--- src/rtl/codec_pkg.sv ---
// Shared constants, FSM state type and width helpers for the WM8731 clock
// generator and the I2S serializer that follows it.
package codec_pkg;

    localparam int MCLK_HALF_DEF = 2;
    localparam int BCLK_HALF_DEF = 8;
    localparam int SLOT_BITS_DEF = 32;

    typedef enum logic [1:0] {
        IDLE  = 2'd0,
        RUN   = 2'd1,
        DRAIN = 2'd2
    } state_t;

    function automatic int bit_idx_w(input int slot_bits);
        return (slot_bits > 1) ? $clog2(slot_bits) : 1;
    endfunction

    function automatic int cnt_w(input int n);
        return (n > 1) ? $clog2(n) : 1;
    endfunction

endpackage

--- src/rtl/codec_half_div.sv ---
// Modulo-N counter with clear/enable; flips a toggle register each time the
// count wraps, giving a square wave with a half-period of N enabled cycles.
module codec_half_div
    import codec_pkg::*;
#(
    parameter int N = 2
) (
    input  logic                clk,
    input  logic                rst_n,
    input  logic                clr,
    input  logic                en,
    output logic                tog,
    output logic                wrap_next,
    output logic [cnt_w(N)-1:0] cnt
);

    localparam int             CW   = cnt_w(N);
    localparam logic [CW-1:0]  LAST = CW'(N - 1);

    always_ff @(posedge clk) begin
        if (!rst_n || clr) begin
            cnt <= '0;
            tog <= 1'b0;
        end else if (en) begin
            if (cnt == LAST) begin
                cnt <= '0;
                tog <= ~tog;
            end else begin
                cnt <= cnt + CW'(1);
            end
        end
    end

    assign wrap_next = (cnt == LAST);

endmodule

--- src/rtl/codec_clk_gen.sv ---
// WM8731 clock generator: free-running Mclk plus Bclk/Lrclk with pre-edge
// strobes and bit index, stopping only on a frame boundary after Enable drops.
module codec_clk_gen
    import codec_pkg::*;
#(
    parameter int MCLK_HALF = MCLK_HALF_DEF,
    parameter int BCLK_HALF = BCLK_HALF_DEF,
    parameter int SLOT_BITS = SLOT_BITS_DEF
) (
    input  logic                            Clk,
    input  logic                            Rst_n,
    input  logic                            Enable,
    output logic                            Mclk,
    output logic                            Bclk,
    output logic                            Lrclk,
    output logic                            BclkRisePre,
    output logic                            BclkFallPre,
    output logic                            FramePre,
    output logic [bit_idx_w(SLOT_BITS)-1:0] BitIdx,
    output logic                            Active
);

    localparam int            BW       = bit_idx_w(SLOT_BITS);
    localparam logic [BW-1:0] LAST_BIT = BW'(SLOT_BITS - 1);

    state_t                        state_q;
    state_t                        state_d;
    logic                          running;
    logic                          bclk_wrap;
    logic                          mclk_wrap;
    logic [cnt_w(MCLK_HALF)-1:0]   mclk_cnt;
    logic [cnt_w(BCLK_HALF)-1:0]   bclk_cnt;
    logic [BW-1:0]                 bit_idx_q;
    logic                          lrclk_q;
    logic                          cnt_unused;

    assign running = (state_q != IDLE);

    codec_half_div #(.N(MCLK_HALF)) u_mclk_div (
        .clk       (Clk),
        .rst_n     (Rst_n),
        .clr       (1'b0),
        .en        (1'b1),
        .tog       (Mclk),
        .wrap_next (mclk_wrap),
        .cnt       (mclk_cnt)
    );

    // Held cleared in IDLE so the first RUN cycle always starts at count 0.
    codec_half_div #(.N(BCLK_HALF)) u_bclk_div (
        .clk       (Clk),
        .rst_n     (Rst_n),
        .clr       (!running),
        .en        (running),
        .tog       (Bclk),
        .wrap_next (bclk_wrap),
        .cnt       (bclk_cnt)
    );

    assign cnt_unused = ^{mclk_wrap, mclk_cnt, bclk_cnt};

    assign BclkRisePre = running & bclk_wrap & ~Bclk;
    assign BclkFallPre = running & bclk_wrap & Bclk;
    assign FramePre    = BclkFallPre & (bit_idx_q == LAST_BIT) & lrclk_q;

    always_ff @(posedge Clk) begin
        if (!Rst_n) begin
            state_q <= IDLE;
        end else begin
            state_q <= state_d;
        end
    end

    // A re-asserted Enable wins over the frame boundary so the clocks never stop.
    always_comb begin
        state_d = state_q;
        unique case (state_q)
            IDLE:    if (Enable) state_d = RUN;
            RUN:     if (!Enable) state_d = DRAIN;
            DRAIN: begin
                if (Enable) begin
                    state_d = RUN;
                end else if (FramePre) begin
                    state_d = IDLE;
                end
            end
            default: state_d = IDLE;
        endcase
    end

    // Leaving DRAIN coincides with the last Bclk fall of a right slot, so the
    // natural wrap already lands bit index and Lrclk at zero.
    always_ff @(posedge Clk) begin
        if (!Rst_n || !running) begin
            bit_idx_q <= '0;
            lrclk_q   <= 1'b0;
        end else if (BclkFallPre) begin
            if (bit_idx_q == LAST_BIT) begin
                bit_idx_q <= '0;
                lrclk_q   <= ~lrclk_q;
            end else begin
                bit_idx_q <= bit_idx_q + BW'(1);
            end
        end
    end

    assign BitIdx = bit_idx_q;
    assign Lrclk  = lrclk_q;
    assign Active = running;

endmodule

--- config.mk ---
export PLATFORM = asap7
export DESIGN_NAME = codec_clk_gen
export DESIGN_NICKNAME = d
export VERILOG_FILES = /design/src/rtl/codec_pkg.sv /design/src/rtl/codec_half_div.sv /design/src/rtl/codec_clk_gen.sv
export SDC_FILE = /design/constraint.sdc
export NUM_CORES = 1
export LEC_CHECK = 0
export ABC_AREA = 1
export ABC_CLOCK_PERIOD_IN_PS = 330
export BUFFER_PORTS_ARGS = -buffer_cell BUFx2_ASAP7_75t_R
export CAP_MARGIN = 10
export CORE_MARGIN = 1
export CORE_UTILIZATION = 55
export CORNER = TC
export DETAILED_ROUTE_END_ITERATION = 10
export PLACE_DENSITY = 0.86
export SYNTH_ARGS = -nofsm -noshare
export SYNTH_HDL_FRONTEND = slang
export SYNTH_HIERARCHICAL = 1
export SYNTH_MINIMUM_KEEP_SIZE = 0
export SYNTH_SLANG_ARGS = --single-unit
--- constraint.sdc ---
# times in ps, capacitances in fF
create_clock -name Clk -period 330 [get_ports Clk]
set_input_delay 82.5 -clock Clk [delete_from_list [all_inputs] [get_ports Clk]]
set_output_delay 82.5 -clock Clk [all_outputs]
set_load 2 [all_outputs]
==> key figures, run 1 <==
Worst setup path
  • Critical Path AT: between 200 and 250 ps
  • Required time at the worst-slack endpoint: roughly 250 ps
  • CP startpoint: u_bclk_div/cnt[2]
  • Beginning of the worst register-to-register path: u_bclk_div/cnt[0]
  • Category of the most critical setup path: flip-flop to output pin
  • Element type at the critical path end: output pin
  • Startpoint type of the worst setup path: flip-flop
  • Cell count of the worst reg-to-reg path: 8
  • Maximum fanout encountered on the critical timing path: 4
  • Setup crit end: FramePre
  • Capturing point of the worst reg2reg path: BitIdx[3]
  • Setup slack on the worst flop-to-flop path: about 80 ps

Die
  • Ports: 15
  • Initial Utilization: 58.5%
  • Die W: 6.54 um
  • CORE AREA: 19.4 um2
  • Die H: 6.54 um
  • Standard-cell rows: 16
  • Die outline area: roughly 43 um2

Power and ir drop
  • Peak supply drop: 2050 uV
  • Total power of the final layout: 91.2 uW
  • Power per cell area: 6460 nW/um2
  • P_leak: 12.7 nW

Drt
  • Iteration-0 DRC Markers: 8
  • M3 wirelength from detailed routing: around 86 um
  • WL M2: 67 um
  • DRC violation count after routing: 0
  • Routed M4 length: 12 um
  • Via density per instance: 5.10
  • Max Used Layer: M5
  • Antenna Violating Nets Remaining: 0
  • Detailed-route wire length: 175 um
  • Average routed wire per standard cell: 1.19 um
  • Pre-antenna DRT Iters: 2
  • Count of vias placed by the detailed router: 750

Final layout
  • Proportion of layout cells with a drive suffix above 1: 43.5%
  • Post-Layout Inst Area: 14.1 um2
  • Layout overhead on the synthesized area: 24.6%
  • Total number of nets in the final design: 119
  • Antenna cell count: 0

Clocking
  • Clk pin slew, worst setup/hold paths: 25 ps
  • Clock buffer count from CTS: 3
  • Count of hold-fix buffers inserted at cts: 0
  • Level count of the clock H-tree: 1
  • Clk sinks: 14
  • Clock Latency Late Sink: 43 ps
  • Root Buffer Master: BUFx2
  • CTS Buffer Depth: 2
  • Clock tree from TritonCTS: done

STA
  • Final critical-path share of the clock period: between 90 and 100%
  • Worst slew slack as a fraction of its limit: 81.8%
  • Final setup violation count: 0
  • Transition at the pin with the smallest max-transition slack: 58.2 ps
  • Minimum clock period: 320 ps
  • Clock Skews: about 3.5 ps
  • Peak Freq: 3120 MHz
  • Final Max Tran Viols: 0
  • Hold Violations, Final: 0

Global routing
  • First-pass GRT wire length: roughly 290 um
  • Maximum number of pins on one net before global-route repair: 10
  • Total grt overflow: 0
  • Global routing usage summed across all routing layers: 5.46%
  • Vias in the first global route: 735

Placed design
  • Count of buffers from port buffering: 14
  • Last weighted congestion value of the routability-driven placer: 0.502
  • Placement-stage cell area: 13.3 um2
  • Post-DP HPWL: 138 um

Run status
  • Status: complete, no violations

Logic synthesis
  • Post-Synthesis Cells: 90
  • Avg Cell Area, Syn: 0.126 um2
  • Summed instance area of the synthesized netlist: 11.3 um2
  • Count of yosys warnings during synthesis: 34

Hold path
  • Tightest Hold Check Type: flip-flop to flip-flop

Run
  • Max-cap check violation count: 0
==> area by class of cell <==
| class | count | area [um2] |
|---|---|---|
| flip-flops and latches | 14 | 4.10 |
| repair buffers | 21 | 1.63 |
| multi-input cells | 51 | 5.86 |
| fillers | 106 | 5.25 |
| tie cells | 4 | 0.175 |
| inverters | 21 | 1.08 |
| well taps | 32 | 0.933 |
| clock buffers | 4 | 0.335 |
==> flip-flops by register name, indices dropped and copies added (netlist names) <==
| signal | cells |
|---|---|
| Lrclk | 1 |
| state_q | 2 |
| u_mclk_div/tog | 1 |
| u_bclk_div/tog | 1 |
| BitIdx | 5 |
| u_bclk_div/cnt | 3 |
| u_mclk_div/cnt | 1 |
==> per-stage QoR <==
| step | cells | TNS [ps] | setup slack, ps | util (%) | hold slack, ps |
|---|---|---|---|---|---|
| finish | 147 | 0 | 9.64 | 72.9 | 57.6 |
| detailed placement | 138 | 0 | 33.7 | 68.8 | 58.5 |
| floorplan | 92 | 0 | 59.0 | - | 55.5 |
| global route | 147 | -0.661 | -0.661 | 72.9 | 60.7 |
| global placement | 138 | 0 | 37.9 | 68.8 | 58.3 |
| CTS | 146 | 0 | 1.12 | 72.4 | 58.4 |
==> worst max-delay path: stages (launching register included) <==
cell      delay, ps
DFFHQNx1         68
NOR3x2           27
INVx2            12
AOI211x1         20
NAND3x2          29
NOR2x2           14
BUFx2            25
==> worst min-delay path by stage <==
stage	cells past startpoint	endpoint	slack (ps)	startpoint
floorplan	1	BitIdx[1]	56	BitIdx[1]
global placement	1	BitIdx[1]	58	BitIdx[1]
detailed placement	1	BitIdx[1]	58	BitIdx[1]
CTS	1	BitIdx[1]	58	BitIdx[1]
global route	1	BitIdx[1]	61	BitIdx[1]
finish	1	BitIdx[1]	58	BitIdx[1]
==> report_power, final <==
group / leakage, nW / internal, mW / switching (mW)
combinational: 9.23 / 0.00313 / 0.00490
sequential: 3.13 / 0.0507 / 0.00100
clock: 0.341 / 0.0149 / 0.0166
total: 12.7 / 0.0687 / 0.0225
==> placed cells by master (no fill, tap or decap) <==
master	count
AOI21x1	6
OA211x2	1
OAI21x1	3
OR3x1	1
AND3x2	5
NOR2x1	6
AO21x1	4
NOR2x2	2
BUFx4f	1
NAND3x1	3
AO21x2	1
DFFHQNx2	1
BUFx2	17
TIEHIx1	3
AND2x2	1
XOR2x2	1
INVx4	1
OR2x2	1
AND3x1	2
INVx1	13
DFFHQNx1	13
INVx3	1
INVx2	6
BUFx3	7
NAND3x2	1
NOR3x2	1
AND2x4	2
NAND2x1	9
TIELOx1	1
AOI211x1	1
==> metal layers <==
layer  global-route usage (%)  up-vias
M7                          0        -
M6                          0        0
M5                       2.87        0
M4                       2.70       11
M3                       10.2       27
M2                       11.1      393
M1                          -      319
==> timing repair <==
action | CTS | global route
pin swaps | 2 | 3
setup buffers | 4 | 1
resized for setup | 1 | 1
setup endpoints to repair | 1 | 1
No activity file was read; power rests on OpenSTA's default activity.
==> run 2: changes to the inputs <==
Settings changed: ABC_CLOCK_PERIOD_IN_PS 330 to 390, CORE_UTILIZATION 55 to 59, MAX_ROUTING_LAYER from default to M5, PLACE_DENSITY 0.86 to 0.91.
Clock period 330 ps to 390 ps, I/O delays scaled along.
==> key figures, run 2 (synthesis results as in run 1) <==
Final layout
  • Number of fillers in the final layout: 84 (-21%)
  • Total number of nets in the final design: 113 (-5.0%)
  • Proportion of layout cells with a drive suffix above 1: 38.0% (-5.5 points)
  • Post-Layout Inst Area: 13.4 um2 (-5.2%)
  • Layout overhead on the synthesized area: 18.1%
  • Commonest non-fill, non-tap cell in the layout: BUFx2
  • Commonest cells after routing, fill and taps aside: BUFx2 (17), DFFHQNx1 (14), INVx1 (14)
  • Fin util: 76.5% (+3.6 points)
  • Antenna cell count: 0 (unchanged)
  • Max FFs per register: 5 (unchanged)

Die
  • Die H: 6.38 um (-2.4%)
  • Die W: 6.38 um (-2.4%)
  • Initial Utilization: 64.8% (+6.2 points)
  • Ports: 15 (unchanged)
  • Die outline area: 40.7 um2 (-4.7%)
  • Standard-cell rows: 15 (-1)
  • CORE AREA: 17.5 um2 (-9.6%)

Drt
  • DRC violation count after routing: 0 (unchanged)
  • WL M2: 56 um (-16%)
  • Iteration-0 DRC Markers: 8 (unchanged)
  • Count of vias placed by the detailed router: 725 (-3.3%)
  • Pre-antenna DRT Iters: 2 (unchanged)
  • Via density per instance: 5.25 (+3.0%)
  • Routed M4 length: 13 um (+8.3%)
  • Antenna Violating Nets Remaining: 0 (unchanged)
  • Detailed-route wire length: 159 um (-9.1%)
  • Average routed wire per standard cell: 1.15 um (-3.2%)
  • M3 wirelength from detailed routing: 81 um (-5.8%)

STA
  • Final Max Tran Viols: 0 (unchanged)
  • Hold Violations, Final: 0 (unchanged)
  • Transition at the pin with the smallest max-transition slack: 93.5 ps (+35.3 ps)
  • Total Neg Setup Slack: 0 ps (unchanged)
  • Worst slew slack as a fraction of its limit: 70.8% (-11 points)
  • Clock Skews: 2.97 ps (-0.497 ps)
  • Setup WS post-layout: 21.7 ps (+12.1 ps)
  • Final critical-path share of the clock period: around 94%
  • Minimum clock period: 368 ps
  • Final setup violation count: 0 (unchanged)
  • RSZ-0062 raised after global routing: no
  • Peak Freq: ~2700 MHz

Placed design
  • Count of buffers from port buffering: 14 (unchanged)
  • Post-DP HPWL: 136 um (-1.3%)
  • Minimum setup slack after placement: 69.8 ps (+36.0 ps)
  • Last weighted congestion value of the routability-driven placer: 0.574 (+14%)
  • Placement-stage cell area: 13.2 um2 (-1.1%)

Clocking
  • Clock buffer count from CTS: 3 (unchanged)
  • Count of hold-fix buffers inserted at cts: 0 (unchanged)
  • Root Buffer Master: BUFx2
  • CTS resizes: 0 (-1)
  • Post-CTS Setup Inserts: 0 (-4)
  • Level count of the clock H-tree: 1 (unchanged)
  • CTS Buffer Depth: 2 (unchanged)
  • Clk sinks: 14 (unchanged)
  • Clk pin slew, worst setup/hold paths: 24 ps (-2 ps)
  • Clock tree from TritonCTS: done
  • Clock Latency Late Sink: 41 ps (about the same)

Worst setup path
  • Required time at the worst-slack endpoint: 293 ps (+45 ps)
  • Cell count of the worst reg-to-reg path: 7 (-1)
  • WP buf/inv: 2 (unchanged)
  • Critical Path Stages: 6 (unchanged)
  • Slowest-stage cell, CP: DFFHQNx1
  • Element type at the critical path end: output pin
  • Cell-by-cell trace of the critical path: NOR3x2, INVx1, AOI211x1, NAND3x2, NOR2x2, BUFx2
  • Category of the most critical setup path: flip-flop to output pin
  • Maximum fanout encountered on the critical timing path: 5 (+1)
  • Startpoint type of the worst setup path: flip-flop
  • Crit-path max cell delay: 77 ps (+10 ps)
  • Critical Path AT: 271 ps (+33 ps)
  • Dominant delay contributor by cell family on the critical path: simple AND/OR/NAND/NOR gates

Power and ir drop
  • Total power of the final layout: 70.8 uW (-22%)
  • Sequential Power Share: 61.9% (+5.2 points)
  • Internal cell power: 53.4 uW (-22%)
  • Relative contribution of combinational cells to total power: 9.2% (+0.4 points)
  • P_leak: 11.2 nW (-11%)
  • Clock share of power: 28.9% (-5.6 points)
  • Power per cell area: 5290 nW/um2 (-18%)
  • Psw: 17.4 uW (-23%)
  • Fraction of power spent switching nets: 24.6% (-0.083 points)
  • Peak supply drop: 1680 uV (-18%)

Global routing
  • Total grt overflow: 0 (unchanged)
  • Maximum number of pins on one net before global-route repair: 10 (unchanged)
  • Global routing usage summed across all routing layers: 7.17% (+1.7 points)
  • First-pass GRT wire length: 283 um (-2.4%)
  • Vias in the first global route: 734 (-0.14%)

Run
  • Max-cap check violation count: 0 (unchanged)

Hold path
  • Hold Path Stages: 1 (unchanged)
  • Tightest Hold Check Type: flip-flop to flip-flop

Run status
  • Status: complete, no violations
==> run 2: final cells by class <==
class / instances / area (um2) / share of cell area, %
tie: 4 / 0.175 / 1.31
timing repair buffer: 15 / 1.11 / 8.28
multi-input combinational: 51 / 5.86 / 43.8
clock buffer: 3 / 0.219 / 1.63
inverter: 21 / 1.06 / 7.95
sequential: 14 / 4.08 / 30.5
tap: 30 / 0.875 / 6.54
==> run 2: through the flow <==
stage,hold slack (ps),std cells
after floorplan,55.5,92
after global placement,57.5,135
after detailed placement,58.5,135
after CTS,58.1,138
after global routing,60.0,138
final,57.6,138
==> run 2: per-layer routing <==
layer	part of all wire (%)	GRT usage, %	up-vias
M6	0	-	0
M1	-	-	306
M5	5.0	3.23	0
M7	0	-	-
M2	35	11.1	361
M3	51	10.7	44
M4	8.2	2.04	14
==> run 2: path summary, 6_finish.rpt <==
check / startpoint / end / slack [ps]
setup / recovery: u_bclk_div/cnt[0] / FramePre / 22
hold / removal: BitIdx[1] / BitIdx[1] / 58
setup reg to reg: u_bclk_div/cnt[0] / BitIdx[3] / 115
hold reg to reg: BitIdx[1] / BitIdx[1] / 58
==> run 2: power by group through the flow <==
| stage | Sequential [mW] | Clock, mW | Combinational [mW] |
|---|---|---|---|
| floorplan | 0.0456 | 0 | 0.00560 |
| global placement | 0.0456 | 0 | 0.00644 |
| detailed placement | 0.0456 | 0 | 0.00655 |
| CTS | 0.0439 | 0.0207 | 0.00656 |
| global route | 0.0439 | 0.0224 | 0.00689 |
| finish | 0.0438 | 0.0204 | 0.00652 |
==> run 3: changes to the inputs <==
Settings changed: CORE_UTILIZATION 59 to 55, CTS_CLUSTER_SIZE from default to 24, PLACE_DENSITY 0.91 to 0.86.
==> key figures, run 3 (synthesis results as in run 1) <==
Run status
  • Status: complete, no violations

Global routing
  • First-pass GRT wire length: 268 um (-5.3%)
  • Global routing usage summed across all routing layers: 6.22% (-0.95 points)
  • Vias in the first global route: 736 (+0.27%)
  • Total grt overflow: 0 (unchanged)
  • Maximum number of pins on one net before global-route repair: 10 (unchanged)

Worst setup path
  • Required time at the worst-slack endpoint: 293 ps (about the same)
  • Startpoint type of the worst setup path: flip-flop
  • WP buf/inv: 2 (unchanged)
  • Beginning of the worst register-to-register path: u_bclk_div/cnt[0]
  • Critical Path AT: 272 ps (about the same)
  • Crit-path max cell delay: 78 ps (about the same)
  • Cell-by-cell trace of the critical path: NOR3x2, INVx1, AOI211x1, NAND3x2, NOR2x2, BUFx2
  • Dominant delay contributor by cell family on the critical path: simple AND/OR/NAND/NOR gates
  • Maximum fanout encountered on the critical timing path: 5 (unchanged)
  • Setup slack on the worst flop-to-flop path: 119 ps (+4 ps)
  • Critical Path Stages: 6 (unchanged)
  • Element type at the critical path end: output pin
  • Capturing point of the worst reg2reg path: BitIdx[3]
  • Setup crit end: FramePre
  • CP startpoint: u_bclk_div/cnt[0]
  • Category of the most critical setup path: flip-flop to output pin
  • Cell count of the worst reg-to-reg path: 7 (unchanged)
  • Slowest-stage cell, CP: DFFHQNx1

STA
  • Final Max Tran Viols: 0 (unchanged)
  • RSZ-0062 raised after global routing: no
  • Transition at the pin with the smallest max-transition slack: 94.0 ps (+0.503 ps)
  • Total Neg Setup Slack: 0 ps (unchanged)
  • Worst slew slack as a fraction of its limit: 70.6% (-0.16 points)
  • Clock Skews: 3.52 ps (+0.551 ps)
  • Minimum clock period: 369 ps (+0.994 ps)
  • Hold Violations, Final: 0 (unchanged)
  • Setup WS post-layout: 20.7 ps (-0.994 ps)
  • Final setup violation count: 0 (unchanged)
  • Worst hold-check slack: 57.1 ps (-0.483 ps)
  • Peak Freq: 2710 MHz (-0.27%)
  • Final critical-path share of the clock period: 94.7% (+0.25 points)

Clocking
  • Post-CTS Setup Inserts: 0 (unchanged)
  • Clock buffer count from CTS: 3 (unchanged)
  • CTS resizes: 0 (unchanged)
  • Root Buffer Master: BUFx2
  • Clk pin slew, worst setup/hold paths: 26 ps (+2 ps)
  • Clock Latency Late Sink: 42 ps (about the same)
  • Clk sinks: 14 (unchanged)
  • Count of hold-fix buffers inserted at cts: 0 (unchanged)
  • CTS Buffer Depth: 2 (unchanged)
  • Clock tree from TritonCTS: done
  • Level count of the clock H-tree: 1 (unchanged)

Drt
  • Count of vias placed by the detailed router: 690 (-4.8%)
  • Antenna Violating Nets Remaining: 0 (unchanged)
  • Iteration-0 DRC Markers: 22 (+14)
  • Via density per instance: 4.89 (-6.9%)
  • Pre-antenna DRT Iters: 2 (unchanged)
  • Average routed wire per standard cell: 1.04 um (-9.5%)
  • DRC violation count after routing: 0 (unchanged)
  • Detailed-route wire length: 147 um (-7.5%)

Die
  • Standard-cell rows: 16 (+1)
  • Die W: 6.54 um (+2.5%)
  • CORE AREA: 19.4 um2 (+11%)
  • Initial Utilization: 58.5% (-6.2 points)
  • Die H: 6.54 um (+2.5%)
  • Die outline area: 42.7 um2 (+5.0%)
  • Ports: 15 (unchanged)

Final layout
  • Proportion of layout cells with a drive suffix above 1: 38.5% (+0.57 points)
  • Commonest non-fill, non-tap cell in the layout: BUFx2
  • Area occupied by registers: 4.08 um2 (unchanged)
  • Total number of nets in the final design: 113 (unchanged)
  • Layout overhead on the synthesized area: 19.7%
  • Commonest cells after routing, fill and taps aside: BUFx2 (17), DFFHQNx1 (14), INVx1 (14)
  • Antenna cell count: 0 (unchanged)
  • Multi-input gate area: 5.86 um2 (unchanged)
  • Number of standard cells in the layout, taps in and fillers out: 141 (+2.2%)
  • Number of fillers in the final layout: 110 (+31%)
  • Max FFs per register: 5 (unchanged)

Power and ir drop
  • Power per cell area: 5660 nW/um2 (+7.0%)
  • Peak supply drop: 2060 uV (+23%)
  • P_leak: 11.4 nW (+1.2%)
  • Total power of the final layout: 76.8 uW (+8.4%)

Placed design
  • Count of buffers from port buffering: 14 (unchanged)
  • Post-DP HPWL: 130 um (-4.5%)
  • Post-Place Cells: 137 (+1.5%)
  • Last weighted congestion value of the routability-driven placer: 0.559 (-2.6%)
  • Minimum setup slack after placement: 69.4 ps (-0.414 ps)

Run
  • Max-cap check violation count: 0 (unchanged)

Hold path
  • Tightest Hold Check Type: flip-flop to flip-flop
[run 3: changes by cell type in the layout (fill, tap and decap cells not counted)]
cell | before | now
BUFx4f | 0 | 1
[run 3: worst min path at each step]
stage / startpoint / endpoint / slack [ps] / depth (start not counted)
2_1_floorplan: BitIdx[1] / BitIdx[1] / 56 / 1
3_3_place_gp: BitIdx[1] / BitIdx[1] / 58 / 1
3_5_place_dp: BitIdx[1] / BitIdx[1] / 58 / 1
4_1_cts: BitIdx[1] / BitIdx[1] / 58 / 1
5_1_grt: BitIdx[1] / BitIdx[1] / 60 / 1
6_report: BitIdx[1] / BitIdx[1] / 57 / 1
[run 3: through the flow]
stage | util (%) | instance area, um2
after global routing | 70.0 | 13.6
final | 70.0 | 13.6
after detailed placement | 68.3 | 13.2
after floorplan | - | 11.4
after global placement | 68.3 | 13.2
after CTS | 70.0 | 13.6
[run 3: layer usage]
| metal | up-vias | wire, um | global-route usage [%] |
|---|---|---|---|
| M1 | 307 | - | - |
| M2 | 347 | 58 | 9.38 |
| M3 | 27 | 76 | 10.7 |
| M4 | 9 | 9 | 2.00 |
| M5 | 0 | 2 | 0.820 |
| M6 | 0 | 0 | - |
| M7 | - | 0 | - |
[run 3: final cells by class]
cell class              count  share of cell area, %
repair buffers             15                   8.17
clock buffers               4                   2.47
multi-input cells          51                   43.2
well taps                  32                   6.88
flip-flops and latches     14                   30.1
tie cells                   4                   1.29
inverters                  21                   7.85
[run 3: where the power goes]
part | leakage [nW] | switching, mW | internal [mW]
clock network | 0.341 | 0.0139 | 0.0126
logic | 7.96 | 0.00394 | 0.00252
registers | 3.08 | 0.000956 | 0.0429
total | 11.4 | 0.0188 | 0.0580
